===== config.mk =====
export PLATFORM = asap7
export DESIGN_NAME = vga_timing_gen
export DESIGN_NICKNAME = d
export VERILOG_FILES = /design/src/rtl/vga_pkg.sv /design/src/rtl/vga_axis_counter.sv /design/src/rtl/vga_timing_gen.sv
export SDC_FILE = /design/constraint.sdc
export NUM_CORES = 1
export LEC_CHECK = 0
export BUFFER_PORTS_ARGS = -buffer_cell BUFx2_ASAP7_75t_R
export CAP_MARGIN = 10
export CELL_PAD_IN_SITES_DETAIL_PLACEMENT = 0
export CELL_PAD_IN_SITES_GLOBAL_PLACEMENT = 1
export CORE_UTILIZATION = 45
export CORNER = BC
export CTS_CLUSTER_DIAMETER = 25
export DETAILED_ROUTE_END_ITERATION = 8
export GPL_ROUTABILITY_DRIVEN = 0
export PLACE_DENSITY_LB_ADDON = 0.1
export SLEW_MARGIN = 20
export SYNTH_ARGS = -nofsm -noshare
export SYNTH_HDL_FRONTEND = slang
export SYNTH_HIERARCHICAL = 1
export SYNTH_MINIMUM_KEEP_SIZE = 0
export SYNTH_SLANG_ARGS = --single-unit

===== constraint.sdc =====
# times in ps, capacitances in fF
create_clock -name clk -period 1020 [get_ports clk]
set_clock_uncertainty 10 [all_clocks]
set_input_delay 0 -clock clk [delete_from_list [all_inputs] [get_ports clk]]
set_output_delay 0 -clock clk [all_outputs]
set_load 5 [all_outputs]

===== src/rtl/vga_pkg.sv =====
// Shared VGA timing constants, control-bundle type and counter sizing helper.
package vga_pkg;

  localparam int VGA640_H_ACTIVE = 640;
  localparam int VGA640_H_FP     = 16;
  localparam int VGA640_H_SYNC   = 96;
  localparam int VGA640_H_BP     = 48;
  localparam int VGA640_V_ACTIVE = 480;
  localparam int VGA640_V_FP     = 10;
  localparam int VGA640_V_SYNC   = 2;
  localparam int VGA640_V_BP     = 33;

  localparam int VGA800_H_ACTIVE = 800;
  localparam int VGA800_H_FP     = 40;
  localparam int VGA800_H_SYNC   = 128;
  localparam int VGA800_H_BP     = 88;
  localparam int VGA800_V_ACTIVE = 600;
  localparam int VGA800_V_FP     = 1;
  localparam int VGA800_V_SYNC   = 4;
  localparam int VGA800_V_BP     = 23;

  localparam bit POL_NEG = 1'b0;
  localparam bit POL_POS = 1'b1;

  typedef struct packed {
    logic hs;
    logic vs;
    logic de;
  } vga_ctl_t;

  function automatic int cnt_width(input int total);
    return (total > 1) ? $clog2(total) : 1;
  endfunction

endpackage


===== src/rtl/vga_axis_counter.sv =====
// One raster axis: counts ACTIVE+FP+SYNC+BP positions and decodes active/sync regions.
module vga_axis_counter
  import vga_pkg::*;
#(
  parameter int ACTIVE = VGA640_H_ACTIVE,
  parameter int FP     = VGA640_H_FP,
  parameter int SYNC   = VGA640_H_SYNC,
  parameter int BP     = VGA640_H_BP
) (
  input  logic                                        clk,
  input  logic                                        rst,
  input  logic                                        inc,
  output logic [cnt_width(ACTIVE+FP+SYNC+BP)-1:0]     count,
  output logic                                        wrap,
  output logic                                        in_active,
  output logic                                        in_sync
);

  localparam int TOTAL = ACTIVE + FP + SYNC + BP;
  localparam int W     = cnt_width(TOTAL);

  localparam logic [W-1:0] LAST    = W'(TOTAL - 1);
  localparam logic [W-1:0] ACT_END = W'(ACTIVE);
  localparam logic [W-1:0] SYNC_LO = W'(ACTIVE + FP);
  localparam logic [W-1:0] SYNC_HI = W'(ACTIVE + FP + SYNC);

  assign wrap      = (count == LAST);
  assign in_active = (count < ACT_END);
  assign in_sync   = (count >= SYNC_LO) && (count < SYNC_HI);

  always_ff @(posedge clk or posedge rst) begin
    if (rst)
      count <= '0;
    else if (inc)
      count <= wrap ? '0 : count + W'(1);
  end

endmodule


===== src/rtl/vga_timing_gen.sv =====
// Parametrised VGA raster engine: fetch-side address/request, latency-matched syncs and colour.
module vga_timing_gen
  import vga_pkg::*;
#(
  parameter int CLK_DIV    = 4,
  parameter int H_ACTIVE   = VGA640_H_ACTIVE,
  parameter int H_FP       = VGA640_H_FP,
  parameter int H_SYNC     = VGA640_H_SYNC,
  parameter int H_BP       = VGA640_H_BP,
  parameter int V_ACTIVE   = VGA640_V_ACTIVE,
  parameter int V_FP       = VGA640_V_FP,
  parameter int V_SYNC     = VGA640_V_SYNC,
  parameter int V_BP       = VGA640_V_BP,
  parameter bit HS_POL     = POL_NEG,
  parameter bit VS_POL     = POL_NEG,
  parameter int CW         = 4,
  parameter int AW         = 32,
  parameter int ADDR_SHIFT = 4,
  parameter int LATENCY    = 1
) (
  input  logic            clk,
  input  logic            rst,
  input  logic            en,
  input  logic [3*CW-1:0] pixel,
  output logic [AW-1:0]   pixel_addr,
  output logic            pixel_req,
  output logic            h_sync,
  output logic            v_sync,
  output logic            de,
  output logic [CW-1:0]   red,
  output logic [CW-1:0]   green,
  output logic [CW-1:0]   blue,
  output logic            frame_start,
  output logic            line_start
);

  localparam int H_TOTAL = H_ACTIVE + H_FP + H_SYNC + H_BP;
  localparam int V_TOTAL = V_ACTIVE + V_FP + V_SYNC + V_BP;
  localparam int HW      = cnt_width(H_TOTAL);
  localparam int VW      = cnt_width(V_TOTAL);
  localparam int DW      = cnt_width(CLK_DIV);

  localparam logic [DW-1:0] DIV_LAST = DW'(CLK_DIV - 1);
  localparam vga_ctl_t      BLANK    = '{hs: !HS_POL, vs: !VS_POL, de: 1'b0};

  if (CLK_DIV < 1 || H_ACTIVE < 1 || H_FP < 1 || H_SYNC < 1 || H_BP < 1 ||
      V_ACTIVE < 1 || V_FP < 1 || V_SYNC < 1 || V_BP < 1 ||
      CW < 1 || AW < 1 || LATENCY < 0 || LATENCY > 7) begin : g_bad_params
    $error("vga_timing_gen: illegal timing parameters");
  end

  logic [DW-1:0] div;
  logic          tick;
  logic [HW-1:0] h_cnt;
  logic [VW-1:0] v_cnt;
  logic          h_wrap, v_wrap, h_act, v_act, h_in_sync, v_in_sync, v_inc;
  logic [AW-1:0] idx;
  vga_ctl_t      fetch_ctl, delayed_ctl;

  assign tick  = (div == DIV_LAST) && en;
  assign v_inc = tick && h_wrap;

  always_ff @(posedge clk or posedge rst) begin
    if (rst)
      div <= '0;
    else if (en)
      div <= (div == DIV_LAST) ? '0 : div + DW'(1);
  end

  vga_axis_counter #(.ACTIVE(H_ACTIVE), .FP(H_FP), .SYNC(H_SYNC), .BP(H_BP)) u_h_cnt (
    .clk(clk), .rst(rst), .inc(tick), .count(h_cnt),
    .wrap(h_wrap), .in_active(h_act), .in_sync(h_in_sync)
  );

  vga_axis_counter #(.ACTIVE(V_ACTIVE), .FP(V_FP), .SYNC(V_SYNC), .BP(V_BP)) u_v_cnt (
    .clk(clk), .rst(rst), .inc(v_inc), .count(v_cnt),
    .wrap(v_wrap), .in_active(v_act), .in_sync(v_in_sync)
  );

  // idx clears on the last tick of the frame so it reads 0 at h=0,v=0
  always_ff @(posedge clk or posedge rst) begin
    if (rst) begin
      fetch_ctl   <= BLANK;
      pixel_addr  <= '0;
      idx         <= '0;
      frame_start <= 1'b0;
      line_start  <= 1'b0;
    end else begin
      frame_start <= tick && (h_cnt == '0) && (v_cnt == '0);
      line_start  <= tick && (h_cnt == '0);
      if (tick) begin
        fetch_ctl.de <= h_act && v_act;
        fetch_ctl.hs <= h_in_sync ? HS_POL : !HS_POL;
        fetch_ctl.vs <= v_in_sync ? VS_POL : !VS_POL;
        pixel_addr   <= idx << ADDR_SHIFT;
        if (h_wrap && v_wrap)
          idx <= '0;
        else if (h_act && v_act)
          idx <= idx + AW'(1);
      end
    end
  end

  assign pixel_req = fetch_ctl.de;

  if (LATENCY == 0) begin : g_no_delay
    assign delayed_ctl = fetch_ctl;
  end else begin : g_delay
    vga_ctl_t pipe [LATENCY];

    always_ff @(posedge clk or posedge rst) begin
      if (rst) begin
        for (int unsigned i = 0; i < LATENCY; i++)
          pipe[i] <= BLANK;
      end else if (tick) begin
        pipe[0] <= fetch_ctl;
        for (int unsigned i = 1; i < LATENCY; i++)
          pipe[i] <= pipe[i-1];
      end
    end

    assign delayed_ctl = pipe[LATENCY-1];
  end

  always_ff @(posedge clk or posedge rst) begin
    if (rst) begin
      h_sync              <= !HS_POL;
      v_sync              <= !VS_POL;
      de                  <= 1'b0;
      {red, green, blue}  <= '0;
    end else if (tick) begin
      h_sync              <= delayed_ctl.hs;
      v_sync              <= delayed_ctl.vs;
      de                  <= delayed_ctl.de;
      {red, green, blue}  <= delayed_ctl.de ? pixel : '0;
    end
  end

endmodule


==> metrics.txt <==
Via density 6.11; status completed; via count 4,755; post-route ant nets 0; Syn Area/Cell 0.150 µm²; Mapped Cells between 400 and 500; CP endpoint kind flop; worst-margin pin slew approximately 160 ps; CTS Hold Bufs 57; row count 46; arrival time at the worst endpoint about 390 ps; fillers between 800 and 900; Max rail drop VDD about 1.4 mV; Clk Latency, worst-skew pair between 40 and 50 ps; Max Root-Sink Buffers 2; final setup vio count 0; crit start category flop; Avg WL per Cell between 1.5 and 2 µm; Post-Syn Area approximately 72 µm²; Post-synth ARST share 1.00; area leader, netlist DFFASRHQNx1; first-pass detailed-route iteration total 3; R2R setup slack 652 ps; Crit Reg-Reg Endpoint idx[22]$_DFFE_PP0P_; post-synth top area share 0.535; Yosys cell types 33; Slew headroom 0.489; # diodes 0; setup tns final 0 ps; total CTS buffers 9; Util after Layout 0.558; Pwr Density between 6000 and 7000 nW/µm²; Yosys reg bits 101; layout cell share with drive strength beyond 1 0.341; Root Buffer BUFx4; sequential area share after synthesis 0.535; Total GRT Usage 0.0729; Worst Path Max Fanout 10; Max Freq 2720 MHz; Final min period roughly 370 ps; Req. time, crit path between 1000 and 1500 ps; initial DRC count ~130; core area ~160 µm²; synth warn 34; Die Y ~15 µm; cts repair resizes 0; reg2reg path depth 10; RSZ-0062 raised after global routing false; DRC viols 0; Slew Viols, Final 0; first-pass GRT wire length 2050 µm; number of I/O pins 65; H-tree depth 3; Max-Cap Viols 0; Critical R2R Launch u_h_cnt/count[7]$_DFFE_PP0P_; # clock sinks 101; Routed WL about 1200 µm; final hold vios 0; Tightest Hold Check Type in2async; IO Port Bufs 60; P_leak 43.4 nW; vias in the first global route 4,569; Area growth syn-to-layout 21.7%; die width roughly 15 µm; Most used DFF post-synth DFFASRHQNx1; Tcrit/Tclk final 0.361; Worst-path clk slew 21 ps; clock tree from TritonCTS done; top post-synthesis cells by area DFFASRHQNx1, NAND2x1, OA21x2; DP HPWL between 800 and 900 µm; pin count of the biggest net entering global routing between 60 and 70; Initial Util 0.458; Layout Nets ~700; critical path class reg2reg; total grt overflow 0; Setup Fix Bufs, Post-CTS 0; total die area 214 µm²
[placed cells by master, fill, tap and decap left out, types with 3 or more instances in the layout]
master | synthesis | routed
XNOR2x2 | 11 | 11
INVx1 | 75 | 73
XNOR2x1 | 3 | 3
NOR2x1 | 3 | 3
OR4x1 | 13 | 13
AO21x1 | 18 | 18
NAND2x1 | 42 | 42
TIEHIx1 | 3 | 101
OR3x1 | 23 | 23
TIELOx1 | 1 | 4
AND4x1 | 4 | 4
AND3x1 | 28 | 28
OAI21x1 | 16 | 16
INVx2 | 3 | 5
DFFASRHQNx1 | 101 | 101
OR5x1 | 10 | 10
AOI21x1 | 9 | 9
AND2x2 | 20 | 20
BUFx2 | 20 | 117
OR2x2 | 11 | 11
BUFx4 | 0 | 9
OA21x2 | 33 | 33
OA211x2 | 4 | 4
XOR2x2 | 10 | 10
[where the power goes]
part	total [mW]	switching (mW)	internal [mW]	leakage [nW]
Sequential	0.220	0.0257	0.194	12.0
Combinational	0.234	0.133	0.101	29.9
Clock	0.0924	0.0481	0.0443	1.56
Total	0.546	0.206	0.339	43.4
[final cells by class]
cell class / instances / area, µm² / area share
repair buffers: 119 / 8.70 / 0.0999
multi-input cells: 267 / 27.4 / 0.315
tie cells: 105 / 4.59 / 0.0527
flip-flops and latches: 101 / 38.3 / 0.439
clock buffers: 13 / 1.74 / 0.0199
clock inverters: 2 / 0.160 / 0.00184
well taps: 92 / 2.68 / 0.0308
inverters: 79 / 3.56 / 0.0408
[layer usage]
metal,global-route usage,up-vias,routed length [µm]
M1,-,1836,-
M2,0.163,2658,478
M3,0.149,204,618
M4,0.0172,57,75
M5,0.0277,0,51
M6,0,0,0
M7,0,-,0
[worst max-delay path, cell delays in order, from the launching register on]
cell and delay, ps:
DFFASRHQNx1 59, INVx3 9, OR5x1 38, OR5x1 37, INVx2 9, AOI22x1 9
OR5x2 49, OR3x1 42, OR3x1 45, XOR2x2 32, AND2x4 13
[state kept, by name, summed over array words and instances (netlist names), 2 cells and up]
signal	count
idx	28
pixel_addr	28
u_h_cnt/count	10
u_v_cnt/count	10
blue	4
green	4
red	4
delayed_ctl	3
div	2
fetch_ctl	2
[how the worst max path moves through the flow]
stage,start,endpoint,slack [ps],cells past startpoint
floorplan,u_h_cnt/count[6]$_DFFE_PP0P_,idx[22]$_DFFE_PP0P_,684,12
global placement,u_h_cnt/count[7]$_DFFE_PP0P_,idx[22]$_DFFE_PP0P_,657,10
detailed placement,u_h_cnt/count[7]$_DFFE_PP0P_,idx[22]$_DFFE_PP0P_,656,10
CTS,u_h_cnt/count[7]$_DFFE_PP0P_,idx[22]$_DFFE_PP0P_,652,10
global route,u_h_cnt/count[5]$_DFFE_PP0P_,idx[22]$_DFFE_PP0P_,638,10
finish,u_h_cnt/count[7]$_DFFE_PP0P_,idx[22]$_DFFE_PP0P_,652,10
[stage by stage]
stage	cells	cell area [µm²]	setup slack, ps	hold slack (ps)	total power [mW]
6_report	778	87.1	652	2.63	0.546
5_1_grt	778	87.1	638	1.46	0.564
4_1_cts	778	87.1	652	1.27	0.549
3_5_place_dp	706	81.1	656	7.15	0.443
3_3_place_gp	706	81.1	657	7.23	0.442
2_1_floorplan	578	76.0	684	-11.9	0.398
[cells by family (layout without fill, tap and decap cells)]
logic type                after synthesis  in the layout  share of synthesized area
DFF                                   101            101                      0.535
buffers and inverters                 105            213                     0.0802
other                                   4            105                    0.00244
and+or+nand+nor                       160            160                      0.206
xor gates and xnor gates               24             24                     0.0544
AOI/OAI and AO/OA                      83             83                      0.122
[Yosys cell counts (2+ instances only)]
| cell | number |
|---|---|
| AND2x2 | 20 |
| AND3x1 | 28 |
| AND3x2 | 2 |
| AND4x1 | 4 |
| AO21x1 | 18 |
| AOI21x1 | 9 |
| BUFx2 | 20 |
| BUFx3 | 2 |
| BUFx6f | 4 |
| DFFASRHQNx1 | 101 |
| INVx1 | 75 |
| INVx2 | 3 |
| NAND2x1 | 42 |
| NOR2x1 | 3 |
| OA211x2 | 4 |
| OA21x2 | 33 |
| OAI21x1 | 16 |
| OAI22x1 | 2 |
| OR2x2 | 11 |
| OR3x1 | 23 |
| OR4x1 | 13 |
| OR5x1 | 10 |
| TIEHIx1 | 3 |
| XNOR2x1 | 3 |
| XNOR2x2 | 11 |
| XOR2x2 | 10 |
Note: power is estimated with default switching activity, not from simulation.
